This run uses the ASAP7 PDK with modified .lib files. The gates' delay, capacitance and power values were changed, so the results differ from those of the original ASAP7. The other PDK files (.lef, .gds, wire RC) are unchanged.

File: config.mk
export PLATFORM = asap7
export DESIGN_NAME = calc_unit_multibit
export DESIGN_NICKNAME = d
export VERILOG_FILES = /design/src/rtl/calc_unit_pkg.sv /design/src/rtl/popcount_param.sv /design/src/rtl/calc_unit_multibit.sv
export SDC_FILE = /design/constraint.sdc
export NUM_CORES = 1
export LEC_CHECK = 0
export BC_NLDM_LIB_FILES = /design/modified/asap7sc7p5t_AO_RVT_FF_nldm_211120.lib /design/modified/asap7sc7p5t_INVBUF_RVT_FF_nldm_220122.lib /design/modified/asap7sc7p5t_OA_RVT_FF_nldm_211120.lib /design/modified/asap7sc7p5t_SIMPLE_RVT_FF_nldm_211120.lib /design/modified/asap7sc7p5t_SEQ_RVT_FF_nldm_220123.lib
export BUFFER_PORTS_ARGS = -buffer_cell BUFx2_ASAP7_75t_R
export CORE_MARGIN = 2
export CORE_UTILIZATION = 50
export CORNER = BC
export CTS_BUF_LIST = BUFx8_ASAP7_75t_R
export CTS_CLUSTER_DIAMETER = 8
export DETAILED_ROUTE_END_ITERATION = 7
export HOLD_SLACK_MARGIN = 8.0
export PLACE_DENSITY = 0.72
export SLEW_MARGIN = 20
export SYNTH_ARGS = -nofsm -noshare
export SYNTH_HDL_FRONTEND = slang
export SYNTH_SLANG_ARGS = --single-unit
File: constraint.sdc
# times in ps, capacitances in fF
create_clock -name clk -period 1285 [get_ports clk]
set_input_delay 385.5 -clock clk [delete_from_list [all_inputs] [get_ports clk]]
set_output_delay 385.5 -clock clk [all_outputs]
set_load 1 [all_outputs]
File: src/rtl/calc_unit_pkg.sv
// Shared width helpers, constants and the saturating adder for the calc unit.
// The saturating adder is used only when CALC_UNIT_MULTIBIT_SAT_EN is defined.
package calc_unit_pkg;

    localparam int MAX_A_BITS     = 4;
    localparam int SAT_CALC_WIDTH = 64;

    function automatic int cnt_width(input int w);
        return $clog2(w + 1);
    endfunction

    function automatic int term_width(input int w, input int a);
        return cnt_width(w) + a + 1;
    endfunction

    // Clamp a+b to the signed range of a w-bit word; operands arrive sign-extended.
    function automatic logic signed [SAT_CALC_WIDTH-1:0] sat_add(
        input logic signed [SAT_CALC_WIDTH-1:0] a,
        input logic signed [SAT_CALC_WIDTH-1:0] b,
        input int                               w
    );
        logic signed [SAT_CALC_WIDTH:0] sum;
        logic signed [SAT_CALC_WIDTH:0] hi;
        logic signed [SAT_CALC_WIDTH:0] lo;
        sum = (SAT_CALC_WIDTH + 1)'(a) + (SAT_CALC_WIDTH + 1)'(b);
        hi  = ((SAT_CALC_WIDTH + 1)'(1) <<< (w - 1)) - (SAT_CALC_WIDTH + 1)'(1);
        lo  = -((SAT_CALC_WIDTH + 1)'(1) <<< (w - 1));
        if (sum > hi) begin
            return hi[SAT_CALC_WIDTH-1:0];
        end else if (sum < lo) begin
            return lo[SAT_CALC_WIDTH-1:0];
        end
        return sum[SAT_CALC_WIDTH-1:0];
    endfunction

endpackage

File: src/rtl/popcount_param.sv
// Purely combinational population count of a WIDTH-bit word.
module popcount_param #(
    parameter int WIDTH = 32,
    localparam int CW   = $clog2(WIDTH + 1)
) (
    input  logic [WIDTH-1:0] data_i,
    output logic [CW-1:0]    count_o
);

    always_comb begin
        count_o = '0;
        for (int i = 0; i < WIDTH; i++) begin
            count_o = count_o + CW'(data_i[i]);
        end
    end

endmodule

File: src/rtl/calc_unit_multibit.sv
// Multi-bit activation x binary kernel XNOR-popcount dot product, accumulated over beats.
// Optional build macro CALC_UNIT_MULTIBIT_SAT_EN makes the accumulator add saturate.
module calc_unit_multibit
    import calc_unit_pkg::*;
#(
    parameter int WORD_WIDTH = 32,
    parameter int A_BITS     = 2,
    parameter int OUT_WIDTH  = 32
) (
    input  logic                         clk,
    input  logic                         rst,
    input  logic                         in_valid,
    output logic                         in_ready,
    input  logic                         in_first,
    input  logic                         in_last,
    input  logic [A_BITS*WORD_WIDTH-1:0] in_rdata,
    input  logic [WORD_WIDTH-1:0]        kn_rdata,
    output logic                         out_valid,
    input  logic                         out_ready,
    output logic [OUT_WIDTH-1:0]         out_data
);

    localparam int CNT_WIDTH  = cnt_width(WORD_WIDTH);
    localparam int TERM_WIDTH = term_width(WORD_WIDTH, A_BITS);

    logic [A_BITS-1:0][CNT_WIDTH-1:0] pcPlane;
    logic [CNT_WIDTH-1:0]             pcNeg;

    // One popcount per bit-plane match count, plus one for the -1 kernel positions.
    for (genvar b = 0; b < A_BITS; b++) begin : gPlane
        popcount_param #(.WIDTH(WORD_WIDTH)) uPcPlane (
            .data_i  (~(in_rdata[b*WORD_WIDTH +: WORD_WIDTH] ^ kn_rdata)),
            .count_o (pcPlane[b])
        );
    end

    popcount_param #(.WIDTH(WORD_WIDTH)) uPcNeg (
        .data_i  (~kn_rdata),
        .count_o (pcNeg)
    );

    logic                             adv;
    logic [A_BITS-1:0][CNT_WIDTH-1:0] pcPlane_q, pcPlane_d;
    logic [CNT_WIDTH-1:0]             pcNeg_q, pcNeg_d;
    logic                             s1Valid_q, s1Valid_d;
    logic                             s1First_q, s1First_d;
    logic                             s1Last_q, s1Last_d;
    logic signed [TERM_WIDTH-1:0]     termCalc;
    logic signed [TERM_WIDTH-1:0]     term_q, term_d;
    logic                             s2Valid_q, s2Valid_d;
    logic                             s2First_q, s2First_d;
    logic                             s2Last_q, s2Last_d;
    logic signed [OUT_WIDTH-1:0]      termExt;
    logic signed [OUT_WIDTH-1:0]      accSum;
    logic signed [OUT_WIDTH-1:0]      acc_q, acc_d;
    logic                             s3Last_q, s3Last_d;
    logic                             outValid_q, outValid_d;
    logic [OUT_WIDTH-1:0]             outData_q, outData_d;

    assign adv       = ~(outValid_q & ~out_ready);
    assign in_ready  = adv;
    assign out_valid = outValid_q;
    assign out_data  = outData_q;

    // Weight each plane match count by 2^b, then remove (2^A_BITS-1) per -1 kernel bit.
    always_comb begin
        termCalc = '0;
        for (int b = 0; b < A_BITS; b++) begin
            termCalc = termCalc + (TERM_WIDTH'(pcPlane_q[b]) << b);
        end
        termCalc = termCalc - ((TERM_WIDTH'(pcNeg_q) << A_BITS) - TERM_WIDTH'(pcNeg_q));
    end

    assign termExt = OUT_WIDTH'(term_q);

`ifdef CALC_UNIT_MULTIBIT_SAT_EN
    assign accSum = OUT_WIDTH'(sat_add(SAT_CALC_WIDTH'(acc_q), SAT_CALC_WIDTH'(termExt), OUT_WIDTH));
`else
    assign accSum = acc_q + termExt;
`endif

    // The result register sits one edge behind the accumulator, fed by the S3 last tag.
    always_comb begin
        pcPlane_d  = pcPlane_q;
        pcNeg_d    = pcNeg_q;
        s1Valid_d  = s1Valid_q;
        s1First_d  = s1First_q;
        s1Last_d   = s1Last_q;
        term_d     = term_q;
        s2Valid_d  = s2Valid_q;
        s2First_d  = s2First_q;
        s2Last_d   = s2Last_q;
        acc_d      = acc_q;
        s3Last_d   = s3Last_q;
        outValid_d = outValid_q;
        outData_d  = outData_q;
        if (adv) begin
            pcPlane_d  = pcPlane;
            pcNeg_d    = pcNeg;
            s1Valid_d  = in_valid;
            s1First_d  = in_first;
            s1Last_d   = in_last;
            term_d     = termCalc;
            s2Valid_d  = s1Valid_q;
            s2First_d  = s1First_q;
            s2Last_d   = s1Last_q;
            s3Last_d   = s2Valid_q & s2Last_q;
            if (s2Valid_q) begin
                acc_d = s2First_q ? termExt : accSum;
            end
            outValid_d = s3Last_q;
            if (s3Last_q) begin
                outData_d = acc_q;
            end
        end
    end

    always_ff @(posedge clk) begin
        if (rst) begin
            pcPlane_q  <= '0;
            pcNeg_q    <= '0;
            s1Valid_q  <= 1'b0;
            s1First_q  <= 1'b0;
            s1Last_q   <= 1'b0;
            term_q     <= '0;
            s2Valid_q  <= 1'b0;
            s2First_q  <= 1'b0;
            s2Last_q   <= 1'b0;
            acc_q      <= '0;
            s3Last_q   <= 1'b0;
            outValid_q <= 1'b0;
            outData_q  <= '0;
        end else begin
            pcPlane_q  <= pcPlane_d;
            pcNeg_q    <= pcNeg_d;
            s1Valid_q  <= s1Valid_d;
            s1First_q  <= s1First_d;
            s1Last_q   <= s1Last_d;
            term_q     <= term_d;
            s2Valid_q  <= s2Valid_d;
            s2First_q  <= s2First_d;
            s2Last_q   <= s2Last_d;
            acc_q      <= acc_d;
            s3Last_q   <= s3Last_d;
            outValid_q <= outValid_d;
            outData_q  <= outData_d;
        end
    end

endmodule
File: asap7_excerpts/config.mk
# From asap7/config.mk (excerpt)
# The design's config.mk overrides what is set with ?=.
export DONT_USE_CELLS          = *x1p*_ASAP7* *xp*_ASAP7*
export DONT_USE_CELLS          += SDF* ICG*
export IO_PLACER_H             ?= M4
export IO_PLACER_V             ?= M5
export PLACE_DENSITY ?= 0.60
export MIN_ROUTING_LAYER       ?= M2
export MIN_CLK_ROUTING_LAYER   ?= M4
export MAX_ROUTING_LAYER       ?= M7
File: asap7_excerpts/tech.lef
# From asap7/lef/asap7_tech_1x_201209.lef (excerpt)
LAYER M1
  TYPE ROUTING ;
  DIRECTION VERTICAL ;
  PITCH 0.036 ;
  WIDTH 0.018 ;
END M1
LAYER M2
  TYPE ROUTING ;
  DIRECTION HORIZONTAL ;
  WIDTH 0.018 ;
  PITCH 0.045 0.036 ;
END M2
LAYER M3
  TYPE ROUTING ;
  DIRECTION VERTICAL ;
  PITCH 0.036 ;
  WIDTH 0.018 ;
END M3
LAYER M4
  TYPE ROUTING ;
  DIRECTION HORIZONTAL ;
  PITCH 0.048 ;
  WIDTH 0.024 ;
END M4
LAYER M5
  TYPE ROUTING ;
  DIRECTION VERTICAL ;
  PITCH 0.048 ;
  WIDTH 0.024 ;
END M5
LAYER M6
  TYPE ROUTING ;
  DIRECTION HORIZONTAL ;
  PITCH 0.064 ;
  WIDTH 0.032 ;
END M6
LAYER M7
  TYPE ROUTING ;
  DIRECTION VERTICAL ;
  PITCH 0.064 ;
  WIDTH 0.032 ;
  TYPE ROUTING ;
  DIRECTION VERTICAL ;
END M7
# From asap7/lef/asap7sc7p5t_28_R_1x_220121a.lef (excerpt)
SITE asap7sc7p5t
  CLASS CORE ;
  SIZE 0.054 BY 0.270 ;
END asap7sc7p5t
File: asap7_excerpts/setRC.tcl
# From asap7/setRC.tcl (excerpt)
# kohm/um and fF/um, for estimates until the routed wires are extracted.
set_layer_rc -layer M2 -resistance 4.62311E-02 -capacitance 1.84542E-01
set_layer_rc -layer M3 -resistance 3.63251E-02 -capacitance 1.53955E-01
set_layer_rc -layer M4 -resistance 2.03083E-02 -capacitance 1.89434E-01
set_layer_rc -layer M5 -resistance 1.93005E-02 -capacitance 1.71593E-01
set_layer_rc -layer M6 -resistance 1.18619E-02 -capacitance 1.76146E-01
set_layer_rc -layer M7 -resistance 1.25311E-02 -capacitance 1.47030E-01
set_wire_rc -signal -resistance 3.23151E-02 -capacitance 1.73323E-01
set_wire_rc -clock -resistance 5.13971E-02 -capacitance 1.44549E-01
File: asap7_excerpts/modified/cells.lib
/* modified .lib: these are not the original PDK's values */
/* Excerpt of the modified library that the flow read. Cells: for some kinds of gate, the type with
   the most total area after synthesis of the first run. Some cells of the worst setup path after
   layout of the first run are included. Some of that path's arcs have their delay table, with only
   the index points near the path's slews and loads. The other tables are samples, cut to their
   first index points. Units and nominal conditions, the same in each file, are given once.
   Everything else is left out. */
/* /design/modified/asap7sc7p5t_AO_RVT_FF_nldm_211120.lib (modified) */
library (asap7sc7p5t_AO_RVT_FF_nldm_211120) {
  delay_model : table_lookup;
  capacitive_load_unit (1,ff);
  leakage_power_unit : "1pW";
  time_unit : "1ps";
  voltage_unit : "1V";
  input_threshold_pct_fall : 50;
  input_threshold_pct_rise : 50;
  nom_voltage : 0.77;
  output_threshold_pct_fall : 50;
  output_threshold_pct_rise : 50;
  slew_lower_threshold_pct_fall : 10;
  slew_lower_threshold_pct_rise : 10;
  slew_upper_threshold_pct_fall : 90;
  slew_upper_threshold_pct_rise : 90;
  lu_table_template (delay_template_7x7_x1) {
    variable_1 : input_net_transition;
    variable_2 : total_output_net_capacitance;
  }
  cell (AO21x1_ASAP7_75t_R) {
    area : 0.08748;
    leakage_power () {
      value : 43.468;
    }
    pin (Y) {
      direction : output;
      function : "(A1 * A2) + (B)";
      timing () {
        related_pin : "A1";
        timing_sense : positive_unate;
        timing_type : combinational;
        cell_rise (delay_template_7x7_x1) {
          index_1 ("5, 10");
          index_2 ("0.72, 1.44");
          values ( \
            "20.3041, 24.0497", \
            "21.7498, 25.5016" \
          );
        }
      }
    }
    pin (A1) {
      direction : input;
      capacitance : 0.81221;
      rise_capacitance : 0.81221;
      fall_capacitance : 0.801192;
    }
    pin (A2) {
      direction : input;
      capacitance : 0.830767;
      rise_capacitance : 0.830767;
      fall_capacitance : 0.830541;
    }
    pin (B) {
      direction : input;
      capacitance : 0.831147;
      rise_capacitance : 0.821132;
      fall_capacitance : 0.831147;
    }
  }
}
/* /design/modified/asap7sc7p5t_INVBUF_RVT_FF_nldm_220122.lib (modified) */
library (asap7sc7p5t_INVBUF_RVT_FF_nldm_211120) {
  lu_table_template (delay_template_7x7_x1) {
    variable_1 : input_net_transition;
    variable_2 : total_output_net_capacitance;
  }
  cell (BUFx2_ASAP7_75t_R) {
    area : 0.0729;
    leakage_power () {
      value : 67.8433;
    }
    pin (Y) {
      direction : output;
      function : "A";
      timing () {
        related_pin : "A";
        timing_sense : positive_unate;
        timing_type : combinational;
        cell_rise (delay_template_7x7_x1) {
          index_1 ("5, 10");
          index_2 ("2.88, 5.76, 11.52, 23.04");
          values ( \
            "17.872, 22.7113, 31.8681, 49.8689", \
            "19.6846, 24.5269, 33.682, 51.6779" \
          );
        }
      }
    }
    pin (A) {
      direction : input;
      capacitance : 0.721303;
      rise_capacitance : 0.721303;
      fall_capacitance : 0.720883;
    }
  }
  cell (INVx1_ASAP7_75t_R) {
    area : 0.04374;
    leakage_power () {
      value : 20.5482;
    }
    pin (Y) {
      direction : output;
      function : "!A";
      timing () {
        related_pin : "A";
        timing_sense : negative_unate;
        timing_type : combinational;
        cell_rise (delay_template_7x7_x1) {
          index_1 ("10, 20, 40, 80");
          index_2 ("0.72, 1.44, 2.88");
          values ( \
            "10.7793, 14.299, 20.5188", \
            "14.1587, 18.834, 26.2011", \
            "18.8796, 25.0795, 34.9483", \
            "25.3757, 33.888, 47.0434" \
          );
        }
      }
    }
    pin (A) {
      direction : input;
      capacitance : 0.929854;
      rise_capacitance : 0.929802;
      fall_capacitance : 0.929854;
    }
  }
}
/* /design/modified/asap7sc7p5t_OA_RVT_FF_nldm_211120.lib (modified) */
library (asap7sc7p5t_OA_RVT_FF_nldm_211120) {
  lu_table_template (delay_template_7x7_x1) {
    variable_1 : input_net_transition;
    variable_2 : total_output_net_capacitance;
  }
  cell (OA211x2_ASAP7_75t_R) {
    area : 0.11664;
    leakage_power () {
      value : 74.7116;
    }
    pin (Y) {
      direction : output;
      function : "(A1 * B * C) + (A2 * B * C)";
      timing () {
        related_pin : "A2";
        timing_sense : positive_unate;
        timing_type : combinational;
        cell_rise (delay_template_7x7_x1) {
          index_1 ("5, 10");
          index_2 ("1.44, 2.88");
          values ( \
            "26.6647, 30.7608", \
            "28.3592, 32.3929" \
          );
        }
      }
    }
    pin (A1) {
      direction : input;
      capacitance : 0.606106;
      rise_capacitance : 0.601036;
      fall_capacitance : 0.606106;
    }
    pin (A2) {
      direction : input;
      capacitance : 0.638869;
      rise_capacitance : 0.638475;
      fall_capacitance : 0.638869;
    }
    pin (B) {
      direction : input;
      capacitance : 0.489459;
      rise_capacitance : 0.489459;
      fall_capacitance : 0.481926;
    }
    pin (C) {
      direction : input;
      capacitance : 0.500932;
      rise_capacitance : 0.500932;
      fall_capacitance : 0.491839;
    }
  }
}
/* /design/modified/asap7sc7p5t_SIMPLE_RVT_FF_nldm_211120.lib (modified) */
library (asap7sc7p5t_SIMPLE_RVT_FF_nldm_250407) {
  lu_table_template (delay_template_7x7) {
    variable_1 : input_net_transition;
    variable_2 : total_output_net_capacitance;
  }
  power_lut_template (power_template_7x7) {
    variable_1 : input_transition_time;
    variable_2 : total_output_net_capacitance;
  }
  cell (AND3x1_ASAP7_75t_R) {
    area : 0.08748;
    cell_leakage_power : 45.1376;
    leakage_power () {
      value : 45.1376;
    }
    pin (Y) {
      direction : output;
      function : "(A * B * C)";
      timing () {
        related_pin : "A";
        timing_sense : positive_unate;
        timing_type : combinational;
        cell_rise (delay_template_7x7) {
          index_1 ("5, 10");
          index_2 ("0.72, 1.44");
          values ( \
            "22.1275, 25.7238", \
            "23.8915, 27.4678" \
          );
        }
      }
    }
    pin (A) {
      direction : input;
      capacitance : 0.601056;
      rise_capacitance : 0.600228;
      fall_capacitance : 0.601056;
    }
    pin (B) {
      direction : input;
      capacitance : 0.563451;
      rise_capacitance : 0.563451;
      fall_capacitance : 0.553174;
    }
    pin (C) {
      direction : input;
      capacitance : 0.593784;
      rise_capacitance : 0.593784;
      fall_capacitance : 0.5828;
    }
  }
  cell (FAx1_ASAP7_75t_R) {
    area : 0.20412;
    cell_leakage_power : 81.4408;
    leakage_power () {
      value : 81.4408;
    }
    pin (CON) {
      direction : output;
      function : "(!A * !B) + (!A * !CI) + (!B * !CI)";
      internal_power () {
        related_pin : "CI";
        rise_power (power_template_7x7) {
          index_1 ("5, 10");
          index_2 ("0.72, 1.44, 2.88");
          values ( \
            "0.501778, 0.505234, 0.50778", \
            "0.494394, 0.499813, 0.504494" \
          );
        }
      }
    }
    pin (SN) {
      direction : output;
      function : "(A * B * !CI) + (A * !B * CI) + (!A * B * CI) + (!A * !B * !CI)";
      timing () {
        related_pin : "B";
        timing_sense : non_unate;
        timing_type : combinational;
        cell_fall (delay_template_7x7) {
          index_1 ("20, 40");
          index_2 ("0.72, 1.44");
          values ( \
            "30.2927, 39.5261", \
            "35.8554, 45.5019" \
          );
        }
      }
    }
    pin (A) {
      direction : input;
      capacitance : 2.06371;
      rise_capacitance : 2.06371;
      fall_capacitance : 2.06181;
    }
    pin (B) {
      direction : input;
      capacitance : 2.2644;
      rise_capacitance : 2.2611;
      fall_capacitance : 2.2644;
    }
    pin (CI) {
      direction : input;
      capacitance : 1.6678;
      rise_capacitance : 1.66553;
      fall_capacitance : 1.6678;
    }
  }
  cell (NAND2x1_ASAP7_75t_R) {
    area : 0.08748;
    cell_leakage_power : 63.5298;
    leakage_power () {
      value : 63.5298;
    }
    pin (Y) {
      direction : output;
      function : "(!A) + (!B)";
      timing () {
        related_pin : "A";
        timing_sense : negative_unate;
        timing_type : combinational;
        cell_rise (delay_template_7x7) {
          index_1 ("5, 10, 20");
          index_2 ("0.72, 1.44, 2.88");
          values ( \
            "11.1671, 14.0504, 19.655", \
            "13.5273, 16.4278, 22.0706", \
            "17.7038, 21.1549, 27.0202" \
          );
        }
      }
    }
    pin (A) {
      direction : input;
      capacitance : 1.2732;
      rise_capacitance : 1.2732;
      fall_capacitance : 1.23347;
    }
    pin (B) {
      direction : input;
      capacitance : 1.27505;
      rise_capacitance : 1.27315;
      fall_capacitance : 1.27505;
    }
  }
  cell (NOR2x1_ASAP7_75t_R) {
    area : 0.08748;
    cell_leakage_power : 21.5603;
    leakage_power () {
      value : 21.5603;
    }
    pin (Y) {
      direction : output;
      function : "(!A * !B)";
      timing () {
        related_pin : "A";
        timing_sense : negative_unate;
        timing_type : combinational;
        cell_rise (delay_template_7x7) {
          index_1 ("5, 10");
          index_2 ("0.72, 1.44");
          values ( \
            "12.356, 15.7961", \
            "14.5754, 18.1253" \
          );
        }
      }
    }
    pin (A) {
      direction : input;
      capacitance : 1.38359;
      rise_capacitance : 1.33699;
      fall_capacitance : 1.38359;
    }
    pin (B) {
      direction : input;
      capacitance : 1.40232;
      rise_capacitance : 1.40232;
      fall_capacitance : 1.39983;
    }
  }
  cell (OR3x1_ASAP7_75t_R) {
    area : 0.08748;
    cell_leakage_power : 37.8595;
    leakage_power () {
      value : 37.8595;
    }
    pin (Y) {
      direction : output;
      function : "(A) + (B) + (C)";
      timing () {
        related_pin : "A";
        timing_sense : positive_unate;
        timing_type : combinational;
        cell_rise (delay_template_7x7) {
          index_1 ("5, 10, 20");
          index_2 ("0.72, 1.44, 2.88");
          values ( \
            "13.2808, 16.0479, 21.2345", \
            "15.1516, 17.9223, 23.1189", \
            "17.7071, 20.5176, 25.7854" \
          );
        }
      }
    }
    pin (A) {
      direction : input;
      capacitance : 0.640621;
      rise_capacitance : 0.640621;
      fall_capacitance : 0.639418;
    }
    pin (B) {
      direction : input;
      capacitance : 0.600923;
      rise_capacitance : 0.589431;
      fall_capacitance : 0.600923;
    }
    pin (C) {
      direction : input;
      capacitance : 0.633343;
      rise_capacitance : 0.6205;
      fall_capacitance : 0.633343;
    }
  }
  cell (XNOR2x2_ASAP7_75t_R) {
    area : 0.16038;
    cell_leakage_power : 74.0952;
    leakage_power () {
      value : 74.0952;
    }
    pin (Y) {
      direction : output;
      function : "(A * B) + (!A * !B)";
      timing () {
        related_pin : "B";
        timing_sense : non_unate;
        timing_type : combinational;
        cell_rise (delay_template_7x7) {
          index_1 ("10, 20, 40");
          index_2 ("1.44, 2.88, 5.76");
          values ( \
            "27.185, 30.0176, 35.1013", \
            "30.4779, 33.3087, 38.3962", \
            "34.98, 37.8137, 42.9039" \
          );
        }
      }
      internal_power () {
        related_pin : "B";
        rise_power (power_template_7x7) {
          index_1 ("5, 10, 20");
          index_2 ("1.44, 2.88");
          values ( \
            "1.66564, 1.69192", \
            "1.64973, 1.67444", \
            "1.64008, 1.66529" \
          );
        }
      }
    }
    pin (A) {
      direction : input;
      capacitance : 1.53678;
      rise_capacitance : 1.52768;
      fall_capacitance : 1.53678;
    }
    pin (B) {
      direction : input;
      capacitance : 1.44036;
      rise_capacitance : 1.44036;
      fall_capacitance : 1.30387;
    }
  }
}
/* /design/modified/asap7sc7p5t_SEQ_RVT_FF_nldm_220123.lib (modified) */
library (asap7sc7p5t_SEQ_RVT_FF_nldm_220123) {
  lu_table_template (delay_template_7x7) {
    variable_1 : input_net_transition;
    variable_2 : total_output_net_capacitance;
  }
  power_lut_template (passive_power_template_7x1) {
    variable_1 : input_transition_time;
  }
  cell (DFFHQNx1_ASAP7_75t_R) {
    area : 0.2916;
    leakage_power () {
      value : 67.8141;
    }
    pin (QN) {
      direction : output;
      function : "IQN";
      timing () {
        related_pin : "CLK";
        timing_sense : non_unate;
        timing_type : rising_edge;
        cell_rise (delay_template_7x7) {
          index_1 ("5, 10");
          index_2 ("0.72, 1.44, 2.88");
          values ( \
            "42.8687, 47.0995, 54.0168", \
            "44.8663, 49.0465, 55.9717" \
          );
        }
      }
    }
    pin (CLK) {
      direction : input;
      capacitance : 0.54289;
      rise_capacitance : 0.538147;
      fall_capacitance : 0.54289;
      internal_power () {
        when : "(!D * !QN)";
        fall_power (passive_power_template_7x1) {
          index_1 ("5, 10, 20");
          values ( \
            "0.788333, 0.78197, 0.776306" \
          );
        }
      }
    }
    pin (D) {
      direction : input;
      capacitance : 0.646204;
      rise_capacitance : 0.646204;
      fall_capacitance : 0.644026;
    }
    ff (IQN,IQNN) {
      clocked_on : "CLK";
      next_state : "!D";
    }
  }
}
Results with the modified .lib:
The excerpt's cells in the synthesized netlist of the first run
instances and area
  library cell      number  area (µm²)
  DFFHQNx1          99      28.868
  FAx1              90      18.371
  XNOR2x2           66      10.585
  INVx1             211     9.229
  OA211x2           72      8.398
  OR3x1             65      5.686
  AO21x1            50      4.374
  BUFx2             60      4.374
  NAND2x1           44      3.849
  NOR2x1            35      3.062
  AND3x1            31      2.712
  other types (34)  281     33.811
  total             1104    133.320

Worst setup path after layout of the first run, arc by arc
Loads are pin plus wire capacitance. Wire resistance can move a delay away from a plain table lookup.

start of the path
  kind = input to register
  arrival at the input port = 385.5 ps

arcs
  library cell      arc        edge in and out  input wire delay (ps)  slew at the input (ps)  fanout  output load (fF)  arc delay (ps)  arrival at the output (ps)
  BUFx2             A to Y     rise to rise     0.1                    0.2                     5       7.78              23.9            409.5
  XOR2x2            B to Y     rise to rise     0.5                    31.7                    2       3.47              43.0            453.0
  XNOR2x2           A to Y     rise to fall     0.2                    19.2                    1       2.15              36.6            489.7
  FAx1              A to CON   fall to rise     0.1                    13.1                    2       1.62              20.9            510.8
  FAx1              CON to SN  rise to fall     0.0                    33.4                    1       1.06              14.6            525.4
  INVx1             A to Y     fall to rise     0.1                    25.4                    1       2.11              24.2            549.7
  FAx1              A to CON   rise to fall     0.1                    30.9                    1       0.99              17.0            566.8
  INVx1             A to Y     fall to rise     0.1                    27.4                    1       1.71              22.6            589.5
  FAx1              CI to SN   rise to fall     0.1                    27.9                    3       3.30              65.2            654.7
  INVx1             A to Y     fall to rise     0.3                    68.4                    2       2.24              38.1            693.1
  XNOR2x2           A to Y     rise to fall     0.1                    47.4                    1       2.36              42.3            735.5
  FAx1              B to CON   fall to rise     0.2                    14.6                    1       2.11              25.0            760.7
  [... 2 more ...]  -          -                -                      -                       -       -                 -               -
  FAx1              B to SN    rise to fall     0.2                    33.4                    1       0.97              37.2            839.9
  INVx1             A to Y     fall to rise     0.1                    25.4                    1       2.29              25.2            865.2
  FAx1              B to CON   rise to fall     0.1                    32.4                    2       1.79              24.2            889.6
  FAx1              CON to SN  fall to rise     0.0                    32.6                    1       1.06              17.1            906.7
  INVx1             A to Y     rise to fall     0.1                    33.4                    1       2.30              24.6            931.4
  FAx1              B to CON   fall to rise     0.1                    31.5                    2       2.26              30.9            962.5
  INVx1             A to Y     rise to fall     0.1                    42.8                    1       1.73              23.4            986.0
  FAx1              CI to CON  fall to rise     0.1                    29.9                    1       1.60              25.6            1011.7
  XNOR2x2           B to Y     rise to rise     0.1                    37.5                    1       1.55              34.6            1046.4
  XNOR2x2           B to Y     rise to fall     0.2                    13.0                    1       1.38              32.7            1079.4
  XNOR2x2           B to Y     fall to rise     0.1                    11.6                    1       0.72              26.3            1105.7
  OA211x2           A2 to Y    rise to rise     0.1                    8.7                     1       0.71              25.9            1131.6

end of the path
  arrival = 1131.7 ps
  data required time = 1324.4 ps
  path slack = 192.7 ps

Results with the modified .lib:
==> impl_metrics.yaml, run 1 <==
cts:
  clock-sinks: 99
  postCtsResizedCells: 0
  cts_hold_buffers: 0
  htreeDepth: 3
  postCtsSetupBuffers: 0
  clock_latency_ps: 56
  cts_tree: "done"
  cts_buffers: 9
  clk_path_buf_depth: 2
  clk_pin_slew_ps: 21
  cts_root_buffer: "BUFx8"
die:
  fp.dieH_um: 20.3
  die_x_um: 20.3
  die-area_um2: 413
  pin_count: 136
  core_um2: 259
  floorplan.initialDensity_pct: 51.5
  rows: 59
status:
  status: "finished clean"
routing:
  wl_m3_mm: 1.39
  drt_pass1_iterations: 3
  dr_wl_m4_um: 307
  wl_mm: 2.72
  via_per_inst: 7.15
  dr.max_layer_used: "M5"
  drcViolationCount: 0
  ant_nets: 0
  wl_per_cell_um: 2.06
  drt-m2-wl_um: 956
  via_count: 9412
  first_iter_violations: 161
timing:
  max_slew_margin_pct: 35.5
  clock_skew_ps: 5.28
  rsz0062_at_grt: "false"
  worst_pin_slew_ps: 206
  max_freq_mhz: 915
  setup-tns-final_ps: 0
  fin_crit_ps: 1092
  whs_ps: 62.6
  drv_slew: 0
  hold_viol_final: 0
  period_share_pct: 85.0
  setup_viol: 0
worst_setup_path:
  crit_slowest_cell: "FAx1"
  path_cells: "BUFx2 -> XOR2x2 -> XNOR2x2 -> FAx1 -> INVx1 -> FAx1 -> INVx1 -> FAx1 -> INVx1 -> XNOR2x2 -> FAx1 -> INVx1 -> FAx1 -> INVx1 -> FAx1 -> INVx1 -> FAx1 -> INVx1 -> FAx1 -> XNOR2x2 -> XNOR2x2 -> XNOR2x2 -> OA211x2"
  cp.required_ps: 1324
  end_kind: "register"
  path_max_fanout: 5
  max_stage_delay_ps: 65
  critPathLaunchType: "primary input"
  cpMostUsedCell: "FAx1"
  critPathArrivalTime_ps: 1132
  crit_type: "in2reg"
logic_synthesis:
  syn_avg_cell_area_um2: 0.121
  synth-seq-cells: 99
  yosysWarnings: 1
  synth_flop_cell: "DFFHQNx1"
  synth_area_um2: 133
  syn_nets: 1296
  synthCells: 1104
  ys_seq_area_share_pct: 21.7
  async_flop_share_pct: 0
  yosys.cell_types.count: 45
placed_design:
  gp_congestion: 0.562
  port_buffers: 135
  post-place-cells: 1301
  dpl.hpwl_mm: 2.17
flow_run:
  cap_violations: 0
global_routing:
  grt_pass1_vias: 8862
  grt_max_degree: 60
  grt_pass1_wl_mm: 4.36
  grt_overflow: 0
  track_usage_pct: 7.90
layout:
  fin_cells: 1317
  fin_nets: 1386
  fillers: 1398
  syn_to_final_growth_pct: 9.14
  antennaDiodeCount: 0
  final_common_cell: "INVx1"
  layout-drive-gt1-share_pct: 41.2
  layout_common_cells: "INVx1, BUFx2, DFFHQNx1"
pwr:
  ir_drop_v: 0.00474
  finalPower_mw: 1.53
  power_leakage_nw: 59.0
  power_density_nw_per_um2: 10500
min_path:
  hp-class: "reg2reg"
==> kinds of logic (layout without fill, tap and decap cells) <==
logic type,after synthesis,after routing,share of synthesized area [%]
AOI/OAI and AO/OA,272,272,23.4
xor gates and xnor gates,101,101,12.2
buffers and inverters,274,369,10.4
adders and majority gates,103,103,15.1
and+or+nand+nor,255,255,17.4
DFF,99,99,21.7
==> through the flow <==
| stage | setup WS (ps) | util (%) | instance area (µm²) |
|---|---|---|---|
| after floorplan | 195 | - | 133 |
| after global placement | 138 | 55.1 | 143 |
| after detailed placement | 126 | 55.1 | 143 |
| after CTS | 189 | 56.2 | 146 |
| after global routing | 154 | 56.2 | 146 |
| final | 193 | 56.2 | 146 |
==> worst max-delay path, delay by kind of cell <==
kind	cells	cell delay (ps)
adder cells (fa/ha/maj)	8	294
XOR/XNOR	6	216
buffers and inverters	8	208
AO/OA/AOI/OAI	1	26
==> flip-flops by register name, summed over array words and instances, names as in the netlist, 6 cells and up <==
name	count
term_q	9
acc_q	32
out_data	32
pcPlane_q	12
pcNeg_q	6
==> path summary, 6_finish.rpt <==
| check | startpoint | slack (ps) | endpoint | depth (start not counted) |
|---|---|---|---|---|
| setup / recovery | kn_rdata[0] | 193 | pcPlane_q[9]$_SDFFE_PP0N_ | 23 |
| hold / removal | acc_q[1]$_SDFFE_PP0P_ | 63 | acc_q[1]$_SDFFE_PP0P_ | 1 |
| setup reg to reg | term_q[0]$_SDFFE_PP0N_ | 630 | acc_q[25]$_SDFFE_PP0P_ | 14 |
| hold reg to reg | acc_q[1]$_SDFFE_PP0P_ | 63 | acc_q[1]$_SDFFE_PP0P_ | 1 |
==> cells in the mapped netlist (all sizes together), types with 6 or more instances <==
cell | count | area [µm²]
AND3 | 31 | 2.71
OA222 | 8 | 1.40
BUF | 62 | 4.58
XNOR2 | 66 | 10.6
OR2 | 16 | 1.43
AO32 | 10 | 1.18
INV | 212 | 9.29
MAJ | 13 | 1.71
AND4 | 12 | 1.22
OR3 | 66 | 5.79
OA211 | 72 | 8.40
DFFHQN | 99 | 28.9
NOR2 | 36 | 3.21
OR5 | 6 | 0.700
XOR2 | 35 | 5.61
AOI21 | 16 | 1.87
OA21 | 73 | 7.45
NAND2 | 44 | 3.85
OR4 | 8 | 0.816
AND2 | 30 | 2.62
OAI21 | 12 | 1.40
FA | 90 | 18.4
AO21 | 51 | 4.48
==> area by class of cell <==
| type | instances | area, µm² | area share, % |
|---|---|---|---|
| Clock buffer | 9 | 1.57 | 1.08 |
| Timing Repair Buffer | 141 | 10.4 | 7.12 |
| Sequential cell | 99 | 28.9 | 19.8 |
| Tap cell | 118 | 3.44 | 2.36 |
| Multi-Input combinational cell | 731 | 90.8 | 62.4 |
| Clock inverter | 7 | 1.17 | 0.802 |
| Inverter | 212 | 9.32 | 6.40 |
==> where the power goes <==
part / internal, mW / switching [mW]
Sequential: 0.186 / 0.0382
Clock: 0.0545 / 0.0542
Combinational: 0.608 / 0.591
==> layer usage <==
metal | vias up | global-route usage [%]
M5 | 0 | 1.39
M6 | 0 | 0
M2 | 5204 | 16.4
M3 | 497 | 17.0
M4 | 64 | 3.45
M1 | 3647 | -
M7 | - | 0
Power figures use the tool's default switching activity.
==> run 2, diff against run 1 <==
--- a/config.mk
+++ b/config.mk
@@ -5,6 +5,7 @@
 export SDC_FILE = /design/constraint.sdc
 export NUM_CORES = 1
 export LEC_CHECK = 0
+export ABC_AREA = 0
 export BC_NLDM_LIB_FILES = /design/modified/asap7sc7p5t_AO_RVT_FF_nldm_211120.lib /design/modified/asap7sc7p5t_INVBUF_RVT_FF_nldm_220122.lib /design/modified/asap7sc7p5t_OA_RVT_FF_nldm_211120.lib /design/modified/asap7sc7p5t_SIMPLE_RVT_FF_nldm_211120.lib /design/modified/asap7sc7p5t_SEQ_RVT_FF_nldm_220123.lib
 export BUFFER_PORTS_ARGS = -buffer_cell BUFx2_ASAP7_75t_R
 export CORE_MARGIN = 2
@@ -18,4 +19,6 @@
 export SLEW_MARGIN = 20
 export SYNTH_ARGS = -nofsm -noshare
 export SYNTH_HDL_FRONTEND = slang
+export SYNTH_HIERARCHICAL = 1
+export SYNTH_MINIMUM_KEEP_SIZE = 0
 export SYNTH_SLANG_ARGS = --single-unit
Results with the modified .lib:
==> impl_metrics.yaml, run 2 <==
timing:
  rsz0062_at_grt: "false"
  clock_skew_ps: 4.44
  setup-tns-final_ps: 0
  drv_slew: 0
  worst_pin_slew_ps: 218
  fin_crit_ps: 1052
  setup_slack_ps: 233
  max_freq_mhz: 951
  period_share_pct: 81.8
  hold_viol_final: 0
  setup_viol: 0
  max_slew_margin_pct: 31.8
layout:
  fin_nets: 1520
  syn_to_final_growth_pct: 6.79
  fin_util_pct: 54.8
  layout-drive-gt1-share_pct: 37.7
  fillers: 1552
  antennaDiodeCount: 0
  layout_common_cells: "INVx1, BUFx2, DFFHQNx1"
  final_common_cell: "INVx1"
routing:
  via_count: 10642
  wl_per_cell_um: 2.15
  first_iter_violations: 288
  wl_m3_mm: 1.70
  wl_mm: 3.15
  drt_pass1_iterations: 4
  dr_wl_m4_um: 309
  drt-m2-wl_mm: 1.08
  drcViolationCount: 0
  ant_nets: 0
  via_per_inst: 7.28
global_routing:
  grt_overflow: 0
  grt_max_degree: 82
  grt_pass1_vias: 9981
  grt_pass1_wl_mm: 5.08
  track_usage_pct: 8.46
die:
  fp.dieH_um: 21.1
  die-area_um2: 446
  floorplan.initialDensity_pct: 51.3
  die_x_um: 21.1
  pin_count: 136
  rows: 62
  core_um2: 286
logic_synthesis:
  synth-seq-cells: 99
  yosys.cell_types.count: 49
  synth.top_cells.by_count: "INVx1, DFFHQNx1, XNOR2x2"
  synth_area_leaders: "DFFHQNx1, FAx1, XNOR2x2"
  async_flop_share_pct: 0
  syn_avg_cell_area_um2: 0.116
  yosysMostFrequentCell: "INVx1"
  synth_flop_cell: "DFFHQNx1"
  synth_area_um2: 146
  synthCells: 1262
  syn_nets: 1449
  synth_top_area_share_pct: 19.7
  yosysTopAreaCell: "DFFHQNx1"
  yosysWarnings: 35
  ys_seq_area_share_pct: 19.7
placed_design:
  dpl.hpwl_mm: 2.47
  preCtsSetupSlack_ps: 164
  port_buffers: 135
  gp_congestion: 0.546
worst_setup_path:
  critPathLaunchType: "primary input"
  end_kind: "register"
  path_max_fanout: 4
  rrSetupSlack_ps: 751
  worstRegToRegCells: 11
  cpMostUsedCell: "FAx1"
  rr_endpoint: "acc_q[10]$_SDFFE_PP0P_"
  max_stage_delay_ps: 56
  cp.required_ps: 1335
  path_cells: "BUFx2 -> XNOR2x2 -> FAx1 -> FAx1 -> INVx1 -> FAx1 -> INVx1 -> FAx1 -> INVx1 -> FAx1 -> INVx1 -> FAx1 -> AND2x2 -> FAx1 -> MAJx2 -> NAND2x1 -> AO22x2 -> AO221x2 -> OR2x2 -> OA211x2"
  crit_type: "in2reg"
  crit_slowest_cell: "FAx1"
  rr_startpoint: "acc_q[0]$_SDFFE_PP0P_"
  critPathArrivalTime_ps: 1102
cts:
  postCtsSetupBuffers: 0
  cts_hold_buffers: 0
  clk_path_buf_depth: 2
  clock_latency_ps: 55
  postCtsResizedCells: 0
  clock-sinks: 99
  cts_tree: "done"
  cts_buffers: 9
  htreeDepth: 3
  clk_pin_slew_ps: 18
  cts_root_buffer: "BUFx8"
min_path:
  hold_start: "acc_q[1]$_SDFFE_PP0P_"
  hp-class: "reg2reg"
  min_to: "acc_q[1]$_SDFFE_PP0P_"
  min_delay_path_depth: 1
status:
  status: "finished clean"
pwr:
  ir_drop_v: 0.00496
  power_leakage_nw: 63.5
  power_density_nw_per_um2: 10900
flow_run:
  cap_violations: 0
-- run 2: critical path, delay by kind of cell --
family | cells | cell delay, ps
fa+ha+maj | 8 | 359
simple gates | 3 | 72
compound gates | 3 | 117
buf+inv | 5 | 127
xor+xnor | 1 | 37
-- run 2: metal layers --
metal | GRT usage (%) | vias to the layer above | part of all wire (%)
M1 | - | 4142 | -
M2 | 17.2 | 5861 | 34
M3 | 18.9 | 565 | 54
M4 | 3.06 | 74 | 9.8
M5 | 1.54 | 0 | 1.8
M6 | 0 | 0 | 0
M7 | 0 | - | 0
-- run 2: how the worst max path moves through the flow --
stage / start / endpoint / slack, ps
2_1_floorplan: in_rdata[45] / pcPlane_q[10]$_SDFFE_PP0N_ / 238
3_3_place_gp: kn_rdata[7] / pcPlane_q[10]$_SDFFE_PP0N_ / 169
3_5_place_dp: kn_rdata[7] / pcPlane_q[10]$_SDFFE_PP0N_ / 164
4_1_cts: kn_rdata[7] / pcPlane_q[10]$_SDFFE_PP0N_ / 233
5_1_grt: kn_rdata[7] / pcPlane_q[10]$_SDFFE_PP0N_ / 211
6_report: kn_rdata[7] / pcPlane_q[10]$_SDFFE_PP0N_ / 233
-- run 2: report_power, final --
group	internal, mW	leakage, nW	total [mW]	switching, mW
registers	0.188	7.28	0.237	0.0493
logic	0.724	54.9	1.37	0.646
clock network	0.0532	1.37	0.104	0.0513
-- run 2: cells by family after synthesis --
kind of cell / after synthesis / synth area share [%]
compound gates: 295 / 23.0
xor+xnor: 106 / 11.6
fa+ha+maj: 103 / 13.5
buf+inv: 351 / 12.6
flops: 99 / 19.7
simple gates: 308 / 19.6
-- run 2: cell type report --
class	count	area [µm²]	share of cell area, %
Multi-Input combinational cell	812	99.3	63.5
Sequential cell	99	28.9	18.5
Inverter	268	11.9	7.60
Timing Repair Buffer	143	10.5	6.74
Tap cell	124	3.62	2.31
Clock buffer	9	1.57	1.01
Clock inverter	7	0.627	0.401
-- run 2: metrics by stage --
step | area, µm² | power, mW | hold slack [ps] | std cells
3_5_place_dp | 154 | 1.62 | 68.2 | 1446
6_report | 156 | 1.71 | 69.5 | 1462
5_1_grt | 156 | 1.78 | 72.0 | 1462
4_1_cts | 156 | 1.72 | 68.6 | 1462
2_1_floorplan | 146 | 1.53 | 65.4 | 1262
3_3_place_gp | 154 | 1.60 | 67.6 | 1446
==> run 3, diff against run 2 <==
--- a/config.mk
+++ b/config.mk
@@ -5,7 +5,7 @@
 export SDC_FILE = /design/constraint.sdc
 export NUM_CORES = 1
 export LEC_CHECK = 0
-export ABC_AREA = 0
+export ABC_AREA = 1
 export BC_NLDM_LIB_FILES = /design/modified/asap7sc7p5t_AO_RVT_FF_nldm_211120.lib /design/modified/asap7sc7p5t_INVBUF_RVT_FF_nldm_220122.lib /design/modified/asap7sc7p5t_OA_RVT_FF_nldm_211120.lib /design/modified/asap7sc7p5t_SIMPLE_RVT_FF_nldm_211120.lib /design/modified/asap7sc7p5t_SEQ_RVT_FF_nldm_220123.lib
 export BUFFER_PORTS_ARGS = -buffer_cell BUFx2_ASAP7_75t_R
 export CORE_MARGIN = 2
==> constraint.sdc (replaced) <==
# times in ps, capacitances in fF
create_clock -name clk -period 1050 [get_ports clk]
set_input_delay 315 -clock clk [delete_from_list [all_inputs] [get_ports clk]]
set_output_delay 315 -clock clk [all_outputs]
set_load 1 [all_outputs]
Results with the modified .lib:
==> impl_metrics.yaml, run 3 <==
worst_setup_path:
  critPathLaunchType: "primary input"
  crit_path_start: "kn_rdata[7]"
  end_kind: "register"
  path_max_fanout: 3
  rr_startpoint: "out_valid$_SDFFE_PP0N_"
  crit_type: "in2reg"
  cp.required_ps: 1092
  critPathArrivalTime_ps: 987
timing:
  max_slew_margin_pct: 33.6
  setup_viol: 0
  whs_ps: 56.0
  clock_skew_ps: 4.47
  hold_viol_final: 0
  rsz0062_at_grt: "false"
  setup-tns-final_ps: 0
  max_freq_mhz: 1060
  period_share_pct: 90.0
  drv_slew: 0
  worst_pin_slew_ps: 212
  fin_crit_ps: 945
logic_synthesis:
  syn_nets: 1389
  synth_area_leaders: "DFFHQNx1, FAx1, XNOR2x2"
  synth_area_um2: 142
  yosysTopAreaCell: "DFFHQNx1"
  async_flop_share_pct: 0
  synth_flop_cell: "DFFHQNx1"
  synth.top_cells.by_count: "INVx1, NAND2x1, DFFHQNx1"
  synthCells: 1202
  yosys.cell_types.count: 39
  syn_avg_cell_area_um2: 0.118
  ys_seq_area_share_pct: 20.3
  synth-seq-cells: 99
  synth_top_area_share_pct: 20.3
  yosysWarnings: 35
  yosysMostFrequentCell: "INVx1"
min_path:
  hp-class: "reg2reg"
  hold_start: "s1Valid_q$_SDFFE_PP0N_"
cts:
  cts_root_buffer: "BUFx8"
  clk_pin_slew_ps: 18
  postCtsSetupBuffers: 0
  postCtsResizedCells: 0
  htreeDepth: 3
  cts_buffers: 9
  clock_latency_ps: 55
  clock-sinks: 99
  clk_path_buf_depth: 2
  cts_hold_buffers: 0
  cts_tree: "done"
routing:
  drt-m2-wl_um: 986
  via_per_inst: 6.50
  wl_per_cell_um: 1.93
  dr.max_layer_used: "M5"
  drcViolationCount: 0
  via_count: 9388
  wl_m3_mm: 1.43
  dr_wl_m4_um: 298
  first_iter_violations: 182
  drt_pass1_iterations: 4
  wl_mm: 2.79
  ant_nets: 0
layout:
  layout-drive-gt1-share_pct: 40.1
  antennaDiodeCount: 0
  fin_cells: 1445
  layout_common_cells: "INVx1, BUFx2, NAND2x1"
  final_common_cell: "INVx1"
  regArea_um2: 28.9
  multiInputGateArea_um2: 97.7
  fin_nets: 1505
  fillers: 1485
  syn_to_final_growth_pct: 9.52
placed_design:
  post-place-cells: 1429
  port_buffers: 135
  dpl.hpwl_mm: 2.38
  gp_congestion: 0.578
flow_run:
  cap_violations: 0
global_routing:
  grt_overflow: 0
  track_usage_pct: 7.97
  grt_pass1_vias: 9152
  grt_pass1_wl_mm: 4.51
  grt_max_degree: 55
pwr:
  ir_drop_v: 0.00539
  power_leakage_nw: 64.6
  power_density_nw_per_um2: 11800
die:
  fp.dieH_um: 20.9
  die_x_um: 20.9
  floorplan.initialDensity_pct: 51.4
  die-area_um2: 435
  pin_count: 136
  rows: 61
  core_um2: 277
status:
  status: "finished clean"
## run 3: cell count changes after synthesis, sizes merged, moves of 18 or more
| cell | delta |
|---|---|
| AND2 | +45 |
| AND4 | -27 |
| BUF | -46 |
| NAND2 | +48 |
| OA211 | -23 |
| OAI21 | +64 |
| OR2 | -18 |
| OR3 | -63 |
| XOR2 | +53 |
## run 3: cells by family (layout without fill, tap and decap cells)
group	count (synthesis)	count (layout)	share of synthesized area [%]
XOR/XNOR	144	144	16.3
adder cells (fa/ha/maj)	96	96	13.2
buffers and inverters	318	439	11.0
flip-flops	99	99	20.3
AO/OA/AOI/OAI	301	301	22.7
AND/OR/NAND/NOR	244	244	16.5
## run 3: critical path, stage by stage
cell	delay, ps
BUFx2	19
XNOR2x2	37
FAx1	62
FAx1	61
INVx1	26
FAx1	42
INVx1	29
FAx1	50
INVx1	25
FAx1	44
INVx1	21
FAx1	52
AND2x2	36
FAx1	28
AO21x1	34
OAI21x1	16
MAJx2	27
XOR2x1	12
OA21x2	25
OA21x2	24
## run 3: final timing paths
path,endpoint,slack [ps],cells past startpoint
hold reg to reg,s2Valid_q$_SDFFE_PP0N_,56,1
setup / recovery,pcPlane_q[10]$_SDFFE_PP0N_,105,20
hold / removal,s2Valid_q$_SDFFE_PP0N_,56,1
setup reg to reg,acc_q[18]$_SDFFE_PP0P_,539,9
## run 3: layout make-up
| type | instances | area share (%) |
|---|---|---|
| Timing Repair Buffer | 142 | 6.71 |
| Multi-Input combinational cell | 785 | 62.7 |
| Clock buffer | 10 | 1.12 |
| Clock inverter | 6 | 0.496 |
| Sequential cell | 99 | 18.6 |
| Tap cell | 122 | 2.29 |
| Inverter | 281 | 8.08 |
## run 3: routing by layer
| metal | up-vias | global-route usage [%] |
|---|---|---|
| M4 | 73 | 3.80 |
| M6 | 0 | 0 |
| M2 | 5151 | 16.1 |
| M7 | - | 0 |
| M3 | 413 | 17.0 |
| M1 | 3751 | - |
| M5 | 0 | 1.80 |
## run 3: stage by stage
step	power (mW)	setup WS (ps)	utilization [%]	instance area, µm²
4_1_cts	1.84	106	56.3	156
3_3_place_gp	1.70	48.6	55.4	153
2_1_floorplan	1.61	103	-	142
3_5_place_dp	1.71	37.8	55.4	153
6_report	1.83	105	56.3	156
5_1_grt	1.90	82.4	56.3	156
## run 3: where the power goes
part,total (mW),switching [mW],internal [mW]
combinational,1.45,0.733,0.721
clock,0.132,0.0612,0.0708
sequential,0.246,0.0323,0.214
total,1.83,0.826,1.01
